File: src/rtl/upscale_requant.sv
// Output requantizer: rounds the signed 4-tap dot-product sum to an 8-bit clamped pixel,
// tags it with line/frame position and tracks clamp statistics, over a 2-stage valid/ready pipe.
module upscale_requant #(
    parameter int FRAC_BITS   = 7,
    parameter int LINE_PIXELS = 640,
    parameter int FRAME_LINES = 480,
    parameter int STAT_W      = 16
) (
    input  logic              clk,
    input  logic              rst_n,
    input  logic              in_valid,
    output logic              in_ready,
    input  logic [19:0]       in_data,
    output logic              out_valid,
    input  logic              out_ready,
    output logic [7:0]        out_pixel,
    output logic              out_sol,
    output logic              out_eol,
    output logic              out_eof,
    input  logic              clr_stats,
    output logic [STAT_W-1:0] sat_hi_cnt,
    output logic [STAT_W-1:0] sat_lo_cnt
);

    localparam int COL_W = (LINE_PIXELS > 1) ? $clog2(LINE_PIXELS) : 1;
    localparam int ROW_W = (FRAME_LINES > 1) ? $clog2(FRAME_LINES) : 1;
    localparam logic [COL_W-1:0] COL_LAST = COL_W'(LINE_PIXELS - 1);
    localparam logic [ROW_W-1:0] ROW_LAST = ROW_W'(FRAME_LINES - 1);
    localparam logic [20:0]      HALF     = 21'd1 << (FRAC_BITS - 1);

    // Round half toward +inf: add half an LSB, then floor via arithmetic shift.
    logic [20:0]        t_sum;
    logic signed [20:0] q_val;
    logic               c_lo;
    logic               c_hi;
    logic [7:0]         c_pix;

    assign t_sum = {in_data[19], in_data} + HALF;
    assign q_val = $signed(t_sum) >>> FRAC_BITS;
    assign c_lo  = q_val[20];
    assign c_hi  = !q_val[20] && (|q_val[19:8]);
    assign c_pix = c_lo ? 8'd0 : (c_hi ? 8'hFF : q_val[7:0]);

    logic       s1_valid_q;
    logic [7:0] s1_pix_q;
    logic       s1_hi_q;
    logic       s1_lo_q;
    logic       s2_valid_q;
    logic [7:0] s2_pix_q;
    logic       s2_hi_q;
    logic       s2_lo_q;
    logic       s2_load;
    logic       out_fire;

    assign s2_load  = !s2_valid_q || out_ready;
    assign in_ready = !s1_valid_q || s2_load;
    assign out_fire = s2_valid_q && out_ready;

    always_ff @(posedge clk or negedge rst_n) begin
        if (!rst_n) begin
            s1_valid_q <= 1'b0;
            s1_pix_q   <= 8'd0;
            s1_hi_q    <= 1'b0;
            s1_lo_q    <= 1'b0;
        end else if (in_ready) begin
            s1_valid_q <= in_valid;
            if (in_valid) begin
                s1_pix_q <= c_pix;
                s1_hi_q  <= c_hi;
                s1_lo_q  <= c_lo;
            end
        end
    end

    always_ff @(posedge clk or negedge rst_n) begin
        if (!rst_n) begin
            s2_valid_q <= 1'b0;
            s2_pix_q   <= 8'd0;
            s2_hi_q    <= 1'b0;
            s2_lo_q    <= 1'b0;
        end else if (s2_load) begin
            s2_valid_q <= s1_valid_q;
            s2_pix_q   <= s1_pix_q;
            s2_hi_q    <= s1_hi_q;
            s2_lo_q    <= s1_lo_q;
        end
    end

    logic [COL_W-1:0] col_q;
    logic [ROW_W-1:0] row_q;

    always_ff @(posedge clk or negedge rst_n) begin
        if (!rst_n) begin
            col_q <= '0;
            row_q <= '0;
        end else if (out_fire) begin
            if (col_q == COL_LAST) begin
                col_q <= '0;
                row_q <= (row_q == ROW_LAST) ? '0 : row_q + 1'b1;
            end else begin
                col_q <= col_q + 1'b1;
            end
        end
    end

    assign out_valid = s2_valid_q;
    assign out_pixel = s2_pix_q;
    assign out_sol   = s2_valid_q && (col_q == '0);
    assign out_eol   = s2_valid_q && (col_q == COL_LAST);
    assign out_eof   = out_eol && (row_q == ROW_LAST);

    // Index 0 counts low clamps, index 1 counts high clamps; both saturate at all-ones.
    logic [1:0] sat_flag;
    assign sat_flag = {s2_hi_q, s2_lo_q};

    genvar gi;
    generate
        for (gi = 0; gi < 2; gi++) begin : g_sat
            logic [STAT_W-1:0] cnt_q;
            always_ff @(posedge clk or negedge rst_n) begin
                if (!rst_n) begin
                    cnt_q <= '0;
                end else if (clr_stats) begin
                    cnt_q <= '0;
                end else if (out_fire && sat_flag[gi] && (cnt_q != '1)) begin
                    cnt_q <= cnt_q + {{(STAT_W-1){1'b0}}, 1'b1};
                end
            end
        end
    endgenerate

    assign sat_lo_cnt = g_sat[0].cnt_q;
    assign sat_hi_cnt = g_sat[1].cnt_q;

endmodule

File: config.mk
export PLATFORM = asap7
export DESIGN_NAME = upscale_requant
export DESIGN_NICKNAME = d
export VERILOG_FILES = /design/src/rtl/upscale_requant.sv
export SDC_FILE = /design/constraint.sdc
export NUM_CORES = 1
export LEC_CHECK = 0
export CAP_MARGIN = 20
export CORE_ASPECT_RATIO = 1.25
export CORE_MARGIN = 1.5
export CORE_UTILIZATION = 63
export CORNER = BC
export CTS_BUF_LIST = BUFx4_ASAP7_75t_R
export DETAILED_ROUTE_END_ITERATION = 10
export DONT_BUFFER_PORTS = 1
export PLACE_DENSITY_LB_ADDON = 0.05
export SLEW_MARGIN = 30
export SYNTH_ARGS = -nofsm -noshare
export SYNTH_HDL_FRONTEND = slang
export SYNTH_SLANG_ARGS = --single-unit
File: constraint.sdc
# times in ps, capacitances in fF
create_clock -name clk -period 270 [get_ports clk]
set_input_delay 40.5 -clock clk [delete_from_list [all_inputs] [get_ports clk]]
set_output_delay 40.5 -clock clk [all_outputs]
set_load 10 [all_outputs]
# == Word-level counts from Yosys, hierarchy flattened ==
# Cells that the tools add are included.
# totals
reg_bits,73
input_bits,25
# classes
add_sub_neg,5
eq_ne,4
muxes,8
reduce_logical,20
# op_table
operator,count
16-bit 2-to-1 mux,4
16-bit by 1-bit adder with 16-bit output (second input constant),2
16-bit != test (second input constant),2
20-bit by 8-bit adder with 21-bit output (second input constant),1
8-bit 2-to-1 mux,2
10-bit by 1-bit adder with 10-bit output (second input constant),1
10-bit equality test (second input constant),1
10-bit zero test,1
10-bit 2-to-1 mux,1
9-bit by 1-bit adder with 9-bit output (second input constant),1
9-bit equality test (second input constant),1
1-bit logical AND,9
9-bit 2-to-1 mux,1
6-bit OR reduction,1
2-bit AND reduction,2
2-bit nonzero test,2
1-bit zero test,3
1-bit logical OR,2

# == Logic depth before layout (Yosys ltp) ==
# Gate-level depths: netlist of the first run.
# logic_depth
ltp_word,5
depth_mapped,6
mapped_depth_nobuf,5

# == Least setup slack after synthesis of the first run ==
# No wires, ideal clock.
# synth_path
kind,register to output
from,reg col_q[3]
to,out out_eof
stages_incl_launch_ff,5
t_arrival_ps,195.5
path_slack_ps,34.0
required_time_ps,229.5
path_cell_list,DFFASRHQNx1 OR3x1 OR3x1 NOR2x1 AND4x1
# synth_via
elab_chain_cells,3
# synth_rtl
item,line,text
start: declaration,89,logic [COL_W-1:0] col_q;
start signal: assignment,101,col_q <= col_q + 1'b1;
10-bit equality test,109,assign out_eol = s2_valid_q && (col_q == COL_LAST);
1-bit logical AND,109,
named net out_eol,18,"output logic out_eol,"
1-bit logical AND,110,assign out_eof = out_eol && (row_q == ROW_LAST);
end: declaration,19,"output logic out_eof,"
# The timed path passes the listed nets, and every way through them passes these cells.

# == Final worst setup path of the first run ==
# layout_path
from,reg col_q[3]
to,out out_eof
# layout_via
elab_chain_cells,3
# layout_rtl
item,line
10-bit equality test,109
1-bit logical AND,109
1-bit logical AND,110
# Every way passes these cells.

==> results of run 1 <==
-- cell type report --
| class | count | area [sq um] |
|---|---|---|
| Clock buffer | 12 | 1.225 |
| Tie cell | 73 | 3.193 |
| Inverter | 52 | 2.274 |
| Timing Repair Buffer | 14 | 1.400 |
| Sequential cell | 73 | 27.67 |
| Tap cell | 76 | 2.216 |
| Fill cell | 456 | 22.54 |
| Multi-Input combinational cell | 235 | 25.66 |
| Clock inverter | 4 | 0.2479 |
-- registers in the layout (all words and copies together) (netlist names) --
name / cells
sat_lo_cnt: 16
s1_pix_q: 8
col_q: 10
out_pixel: 8
s1_hi_q: 1
row_q: 9
out_valid: 1
s2_hi_q: 1
s2_lo_q: 1
s1_valid_q: 1
s1_lo_q: 1
sat_hi_cnt: 16
-- Yosys cell counts (all sizes together) --
cell / count
AND2: 19
OAI21: 11
NAND3: 1
AOI211: 2
OA31: 1
NOR3: 5
OR4: 14
XOR2: 14
OA211: 8
AND3: 11
TIEHI: 1
DFFASRHQN: 73
OA21: 16
AOI22: 7
OR2: 14
NAND2: 26
OR5: 9
BUF: 11
AO21: 7
OR3: 20
XNOR2: 16
NOR2: 12
AND5: 3
INV: 52
AOI21: 9
AND4: 10
-- placed cells by master, fill, tap and decap left out, drive strengths merged, types with 9 or more instances in the layout --
cell type / count
NAND2: 26
AOI21: 9
OR2: 14
NOR2: 12
DFFASRHQN: 73
TIEHI: 73
XNOR2: 16
BUF: 26
OR3: 20
OA21: 16
OAI21: 11
XOR2: 14
AND4: 10
OR4: 14
AND2: 19
OR5: 9
INV: 56
AND3: 11
-- per-stage QoR --
step,hold WS (ps),total power (W),util [%]
2_1_floorplan,23.60,0.0006374,-
3_3_place_gp,26.57,0.0006511,71.41
3_5_place_dp,26.83,0.0006554,71.41
4_1_cts,2.083,0.0009087,73.45
5_1_grt,0.3854,0.0009372,73.92
6_report,2.480,0.0009097,73.92
-- logic make-up (layout without fill, tap and decap cells) --
logic type | count (synthesis) | after routing | synth area share [%]
AO/OA/AOI/OAI | 61 | 61 | 12.57
flip-flops | 73 | 73 | 49.01
other | 1 | 73 | 0.07746
AND/OR/NAND/NOR | 144 | 144 | 24.32
XOR/XNOR | 30 | 30 | 8.546
buffers and inverters | 63 | 82 | 5.474
-- where the power goes --
group          total (W)  switching, W  internal, W
Clock           0.000250      0.000139     0.000111
Combinational   0.000228      0.000125     0.000102
Sequential      0.000432     0.0000578     0.000375
Total           0.000910      0.000322     0.000588
-- per-layer routing --
layer  wire length [um]  vias to the layer above  track usage [%]
M3                  503                      277            16.52
M5                   33                        0            2.615
M4                  124                       45            3.735
M6                    0                        0                0
M7                    0                        -                0
M1                    -                     1352                -
M2                  310                     1986            15.61
-- final timing paths --
kind | start | to | slack, ps | cells past startpoint
worst min-delay path | in_valid | s1_valid_q | 2 | 3
worst min register to register | s1_valid_q | out_valid | 35 | 1
min in group asynchronous | rst_n | sat_hi_cnt[2] | 12 | 2
worst max-delay path | col_q[3] | out_eof | 9 | 5
worst max register to register | col_q[1] | row_q[8] | 42 | 5
max in group asynchronous | rst_n | out_pixel[7] | 199 | 3
-- worst register-to-register path, delay by kind of cell, from the launching register on --
kind	cells	stage delay, ps
flops	1	53
simple gates	5	163
==> results.py, run 1 <==
metrics = {
    "route": {
        "dr.pass1.iters": 4,
        "ant_nets": 0,
        "wirelength_um": 971,
        "post_drt_via_cell_ratio": 6.790,
        "drc": 0,
        "vias": 3660,
        "detail_route.iter0.violations": 86,
        "wl_per_cell_um": 1.801,
    },
    "cts": {
        "cts_setup_buffers": 0,
        "htree_levels": 3,
        "cts_hold_buf": 4,
        "cts-resized-gates": 0,
        "clk_path_buf_depth": 2,
        "clock-sinks": 73,
        "clock_latency_ps": 47,
        "cts_buffers": 9,
        "ctsRootBufferMaster": "BUFx4",
        "cts_tree": "done",
        "clk_pin_slew_ps": 17,
    },
    "worst_hold_path": {
        "hp-class": "in -> reg",
    },
    "power": {
        "power.density_nw_per_um2": 14240,
        "power.leakage_nw": 30.15,
        "ir_worst_vdd_v": 0.004297,
    },
    "sta": {
        "finalHoldViolCount": 0,
        "max_freq_mhz": 3838,
        "fin_crit_ps": 260.6,
        "post-route-period-util_pct": 96.50,
        "finClkSkew_ps": 2.989,
        "fin_tns_setup_ps": 0,
        "grt_setup_unrepaired": "false",
        "drv_slew": 0,
        "tightest_slew_ps": 126.5,
        "timing.final.ws_setup_ps": 9.444,
        "setup_viol": 0,
        "relSlewSlack_pct": 60.48,
    },
    "worst_setup_path": {
        "crit_buf_inv": 1,
        "cpLargestDelayFamily": "simple AND/OR/NAND/NOR gates",
        "cp.arrival_ps": 220,
        "max_stage_delay_ps": 57,
        "critical_path_class": "reg -> out",
        "slowest_stage": "DFFASRHQNx1",
        "cp_cell_sequence": "OR3x1 > OR3x1 > NOR2x1 > AND4x1 > BUFx3",
        "cpMostUsedCell": "OR3x1",
        "critical_path.endpoint_type": "primary output",
        "critPathMaxFanout": 5,
        "crit_path_start_kind": "flip-flop",
        "required_ps": 230,
    },
    "layout": {
        "post_route_cells_drive_above_1_share_pct": 25.27,
        "layout.cell_area.non_filler_sq_um": 63.89,
        "nets": 483,
        "syn2layout_area_growth_pct": 13.14,
        "stdcell_count": 539,
        "antennaDiodeCount": 0,
    },
    "floorplanning": {
        "initial_core_util_pct": 65.33,
        "die_w_um": 11.47,
        "die_h_um": 13.58,
        "rows": 38,
        "core_area_sq_um": 86.43,
        "dieArea_sq_um": 155.8,
        "pin_count": 70,
    },
    "yosys": {
        "synthesis.area_sq_um": 56.47,
        "synth.avg_cell_area_sq_um": 0.1518,
        "ys_seq_area_share_pct": 49.01,
        "yosys-top-cells-area": "DFFASRHQNx1 49%, XNOR2x2 4.5%, INVx1 4.0%, NAND2x1 4.0%, XOR2x2 3.7%",
        "synth_cell_type_count": 28,
        "yosysTopAreaCellShare_pct": 49.01,
        "synth.largest_area_cell": "DFFASRHQNx1",
        "ys_warn_count": 1,
        "yosys_register_bits": 73,
        "netlist_instances": 372,
    },
    "place": {
        "gp_congestion": 0.5490,
        "port-buffer-count": 0,
        "place_hpwl_um": 723.2,
        "place_inst": 517,
        "pre_cts_ws_ps": 44.70,
        "place_area_sq_um": 61.72,
    },
    "grt": {
        "grt_pass1_vias": 3416,
        "grt_max_degree": 74,
        "gr-total-overflow": 0,
        "grt_usage_pct": 7.863,
        "grt_pass1_wl_um": 1601,
    },
    "flow_run": {
        "cap_violations": 0,
    },
    "status": {
        "status": "finished, final reports clean",
    },
}
(Power assumes the default switching activity.)
==> run 2: changes to the inputs <==
--- a/config.mk
+++ b/config.mk
@@ -13,8 +13,9 @@
 export CTS_BUF_LIST = BUFx4_ASAP7_75t_R
 export DETAILED_ROUTE_END_ITERATION = 10
 export DONT_BUFFER_PORTS = 1
+export HOLD_SLACK_MARGIN = 15.0
 export PLACE_DENSITY_LB_ADDON = 0.05
-export SLEW_MARGIN = 30
+export SLEW_MARGIN = 20
 export SYNTH_ARGS = -nofsm -noshare
 export SYNTH_HDL_FRONTEND = slang
 export SYNTH_SLANG_ARGS = --single-unit
==> results.py, run 2 (synthesized netlist as in run 1, its figures left out) <==
metrics = {
    "status": {
        "status": "finished, final reports clean",
    },
    "grt": {
        "grt_max_degree": 74,
        "grt_pass1_vias": 3468,
        "grt_usage_pct": 7.984,
        "gr-total-overflow": 0,
        "grt_pass1_wl_um": 1632,
    },
    "sta": {
        "hold_ws_ps": 15.79,
        "max_freq_mhz": 3859,
        "fin_tns_setup_ps": 0,
        "finalHoldViolCount": 0,
        "setup_viol": 0,
        "relSlewSlack_pct": 61.24,
        "fin_crit_ps": 259.1,
        "drv_slew": 0,
        "tightest_slew_ps": 124.0,
        "finClkSkew_ps": 2.832,
        "post-route-period-util_pct": 95.98,
        "grt_setup_unrepaired": "false",
    },
    "layout": {
        "syn2layout_area_growth_pct": 15.65,
        "post_route_cells_drive_above_1_share_pct": 27.92,
        "nets": 500,
        "antennaDiodeCount": 0,
        "most-common-layout-cells": "73 x DFFASRHQNx1, 73 x TIEHIx1, 52 x INVx1",
    },
    "cts": {
        "clock_latency_ps": 47,
        "ctsRootBufferMaster": "BUFx4",
        "cts_buffers": 9,
        "clk_pin_slew_ps": 18,
        "clock-sinks": 73,
        "cts_tree": "done",
        "cts_setup_buffers": 0,
        "htree_levels": 3,
        "clk_path_buf_depth": 2,
    },
    "worst_hold_path": {
        "min_from": "in_data[19]",
        "hp-class": "in -> reg",
    },
    "worst_setup_path": {
        "reg2reg_from": "col_q[1]",
        "critical_path.endpoint_type": "primary output",
        "cp.arrival_ps": 219,
        "required_ps": 230,
        "crit_path_start_kind": "flip-flop",
        "critPathMaxFanout": 5,
        "critical_path_class": "reg -> out",
        "cp-startpoint": "col_q[3]",
    },
    "route": {
        "detail_route.iter0.violations": 71,
        "dr.pass1.iters": 3,
        "drc": 0,
        "vias": 3763,
        "ant_nets": 0,
        "post_drt_via_cell_ratio": 6.768,
        "wirelength_um": 999,
        "wl_per_cell_um": 1.797,
    },
    "power": {
        "ir_worst_vdd_v": 0.004322,
        "power.density_nw_per_um2": 14050,
        "power.leakage_nw": 31.16,
    },
    "place": {
        "port-buffer-count": 0,
        "gp_congestion": 0.5490,
        "place_hpwl_um": 723.2,
    },
    "floorplanning": {
        "pin_count": 70,
        "rows": 38,
        "die_h_um": 13.58,
        "die_w_um": 11.47,
        "dieArea_sq_um": 155.8,
        "initial_core_util_pct": 65.33,
        "core_area_sq_um": 86.43,
    },
    "flow_run": {
        "cap_violations": 0,
    },
}
run 2: cell count changes in the layout (fill, tap and decap cells not counted):
cell | before | now
BUFx12f | 0 | 1
BUFx2 | 4 | 21
BUFx3 | 9 | 8
run 2: per-stage QoR:
| stage | total power [W] | utilization, % | setup slack [ps] | std cells | cell area (sq um) |
|---|---|---|---|---|---|
| after floorplan | 0.0006374 | - | 34.01 | 444 | 59.62 |
| after global placement | 0.0006511 | 71.41 | 45.60 | 517 | 61.72 |
| after detailed placement | 0.0006554 | 71.41 | 44.70 | 517 | 61.72 |
| after CTS | 0.0009139 | 74.63 | 9.907 | 551 | 64.50 |
| after global routing | 0.0009448 | 75.56 | 2.367 | 556 | 65.30 |
| final | 0.0009173 | 75.56 | 10.86 | 556 | 65.30 |
run 2: routing by layer:
| layer | routed length [um] | GRT usage (%) |
|---|---|---|
| M4 | 115 | 3.507 |
| M7 | 0 | 0 |
| M2 | 324 | 16.15 |
| M3 | 524 | 16.71 |
| M5 | 34 | 2.695 |
| M6 | 0 | 0 |
run 2: what timing repair did:
action / 4_1_cts / 5_1_grt
hold buffers: 18 / 3
setup endpoints to repair: 0 / 0
gates resized for setup: 0 / 0
endpoints found under the hold margin: 91 / 17
run 2: final timing paths:
check	cells past startpoint	slack [ps]	to
setup reg to reg	5	43	row_q[8]
hold reg to reg	1	36	out_valid
min in group asynchronous	4	26	sat_hi_cnt[10]
max in group asynchronous	5	200	sat_lo_cnt[14]
hold / removal	2	16	s1_pix_q[7]
setup / recovery	5	11	out_eof
run 2: where the power goes:
group          internal (W)  total [W]  switching [W]
logic              0.000107   0.000235       0.000128
registers          0.000375   0.000433      0.0000581
clock network      0.000111   0.000250       0.000139
run 2: final cells by class:
class                   instances  area [sq um]
fillers                       436         21.13
inverters                      52         2.274
well taps                      76         2.216
multi-input cells             235         25.66
flip-flops and latches         73         27.67
tie cells                      73         3.193
repair buffers                 31         2.814
clock buffers                  12         1.225
clock inverters                 4        0.2479
run 2: critical path: stages, from the launching register on:
cell	delay, ps
DFFASRHQNx1	56
OR3x1	34
OR3x1	24
NOR2x1	10
AND4x1	24
BUFx3	22
==> run 3: changes to the inputs <==
--- a/config.mk
+++ b/config.mk
@@ -15,6 +15,7 @@
 export DONT_BUFFER_PORTS = 1
 export HOLD_SLACK_MARGIN = 15.0
 export PLACE_DENSITY_LB_ADDON = 0.05
+export REMOVE_ABC_BUFFERS = 1
 export SLEW_MARGIN = 20
 export SYNTH_ARGS = -nofsm -noshare
 export SYNTH_HDL_FRONTEND = slang
==> results.py, run 3 (synthesized netlist as in run 1, its figures left out) <==
metrics = {
    "floorplanning": {
        "core_area_sq_um": 86.43,
        "pin_count": 70,
        "initial_core_util_pct": 65.33,
        "die_h_um": 13.58,
        "die_w_um": 11.47,
        "rows": 38,
        "dieArea_sq_um": 155.8,
    },
    "place": {
        "port-buffer-count": 0,
        "place_hpwl_um": 721.9,
        "pre_cts_ws_ps": 43.93,
        "gp_congestion": 0.5467,
    },
    "layout": {
        "post_route_cells_drive_above_1_share_pct": 28.22,
        "antennaDiodeCount": 0,
        "fillers": 438,
        "most-common-layout-cells": "73 x DFFASRHQNx1, 73 x TIEHIx1, 52 x INVx1",
        "syn2layout_area_growth_pct": 15.91,
        "nets": 502,
    },
    "cts": {
        "htree_levels": 3,
        "clock_latency_ps": 47,
        "cts-resized-gates": 0,
        "cts_buffers": 9,
        "clk_path_buf_depth": 2,
        "clock-sinks": 73,
        "cts_tree": "done",
        "ctsRootBufferMaster": "BUFx4",
        "clk_pin_slew_ps": 18,
    },
    "sta": {
        "timing.final.ws_setup_ps": 11.86,
        "finClkSkew_ps": 3.114,
        "max_freq_mhz": 3874,
        "tightest_slew_ps": 125.9,
        "finalHoldViolCount": 0,
        "drv_slew": 0,
        "post-route-period-util_pct": 95.61,
        "setup_viol": 0,
        "fin_crit_ps": 258.1,
        "grt_setup_unrepaired": "false",
        "relSlewSlack_pct": 60.67,
        "fin_tns_setup_ps": 0,
    },
    "route": {
        "wirelength_um": 1016,
        "drc": 0,
        "wl_m3_um": 538,
        "post_drt_via_cell_ratio": 6.683,
        "dr_wl_m4_um": 104,
        "ant_nets": 0,
        "wl_m2_um": 331,
        "vias": 3729,
        "dr.pass1.iters": 3,
        "wl_per_cell_um": 1.821,
        "detail_route.iter0.violations": 153,
    },
    "worst_setup_path": {
        "reg2reg_from": "col_q[0]",
        "cpMostUsedCell": "OR3x1",
        "slowest_stage": "DFFASRHQNx1",
        "r2r_slack_ps": 43,
        "max_stage_delay_ps": 53,
        "critical_path_class": "reg -> out",
        "cp.arrival_ps": 218,
        "required_ps": 230,
        "crit_buf_inv": 1,
        "cp_cell_sequence": "OR3x1 > OR3x1 > NOR2x1 > AND4x1 > BUFx3",
        "cpLargestDelayFamily": "simple AND/OR/NAND/NOR gates",
        "reg2reg_to": "row_q[8]",
        "crit_path_start_kind": "flip-flop",
        "cp-startpoint": "col_q[3]",
        "critical_path.endpoint_type": "primary output",
        "critPathMaxFanout": 5,
        "reg2reg_depth": 5,
    },
    "worst_hold_path": {
        "hp-class": "in -> async",
    },
    "status": {
        "status": "finished, final reports clean",
    },
    "power": {
        "power.density_nw_per_um2": 13970,
        "power.leakage_nw": 31.27,
        "ir_worst_vdd_v": 0.004930,
    },
    "grt": {
        "grt_pass1_wl_um": 1639,
        "grt_pass1_vias": 3545,
        "grt_usage_pct": 8.022,
        "gr-total-overflow": 0,
        "grt_max_degree": 74,
    },
    "flow_run": {
        "cap_violations": 0,
    },
}
==> run 3: final cells by class <==
cell class | count | area (sq um) | share of cell area, %
inverters | 52 | 2.274 | 3.475
well taps | 76 | 2.216 | 3.386
clock buffers | 9 | 0.9185 | 1.403
multi-input cells | 235 | 25.66 | 39.21
repair buffers | 33 | 3.047 | 4.656
flip-flops and latches | 73 | 27.67 | 42.28
clock inverters | 7 | 0.4666 | 0.7129
tie cells | 73 | 3.193 | 4.879
==> run 3: per-stage QoR <==
stage / cells / util, % / total power [W] / instance area (sq um) / hold slack (ps)
floorplan: 433 / - / 0.0006324 / 58.80 / 23.60
CTS: 552 / 74.61 / 0.0009024 / 64.49 / 17.25
finish: 558 / 75.73 / 0.0009146 / 65.45 / 16.77
global placement: 517 / 71.41 / 0.0006510 / 61.72 / 26.17
global route: 558 / 75.73 / 0.0009437 / 65.45 / 16.58
detailed placement: 517 / 71.41 / 0.0006553 / 61.72 / 26.99
==> run 3: worst max path at each step <==
stage | end | cells after the start | slack [ps]
2_1_floorplan | s1_pix_q[0] | 4 | 14
3_3_place_gp | row_q[8] | 5 | 46
3_5_place_dp | row_q[8] | 5 | 44
4_1_cts | out_eof | 5 | 7
5_1_grt | out_eof | 5 | 4
6_report | out_eof | 5 | 12
==> run 3: per-layer routing <==
metal | GRT usage, % | part of all wire, % | up-vias
M3 | 17.40 | 53 | 217
M6 | 0 | 0 | 0
M4 | 3.255 | 10 | 48
M5 | 2.908 | 4.2 | 0
M1 | - | - | 1391
M2 | 15.58 | 33 | 2073
M7 | 0 | 0 | -
==> run 3: worst register-to-register path, stage by stage, from the launching register on <==
cell and delay (ps):
DFFASRHQNx1 53, OR5x1 38, OR5x1 53, OR2x2 32, OR4x1 29, NAND2x1 8
==> run 3: repair_timing <==
| item | 4_1_cts | 5_1_grt |
|---|---|---|
| setup endpoints to repair | 0 | 1 |
| hold buffers | 19 | 2 |
| setup buffers | 0 | 2 |
| endpoints found under the hold margin | 92 | 17 |
==> run 3: power breakdown <==
group | internal [W] | leakage [nW] | switching [W]
clock network | 0.0000903 | 0.978 | 0.000147
registers | 0.000374 | 8.19 | 0.0000559
logic | 0.000115 | 22.1 | 0.000133
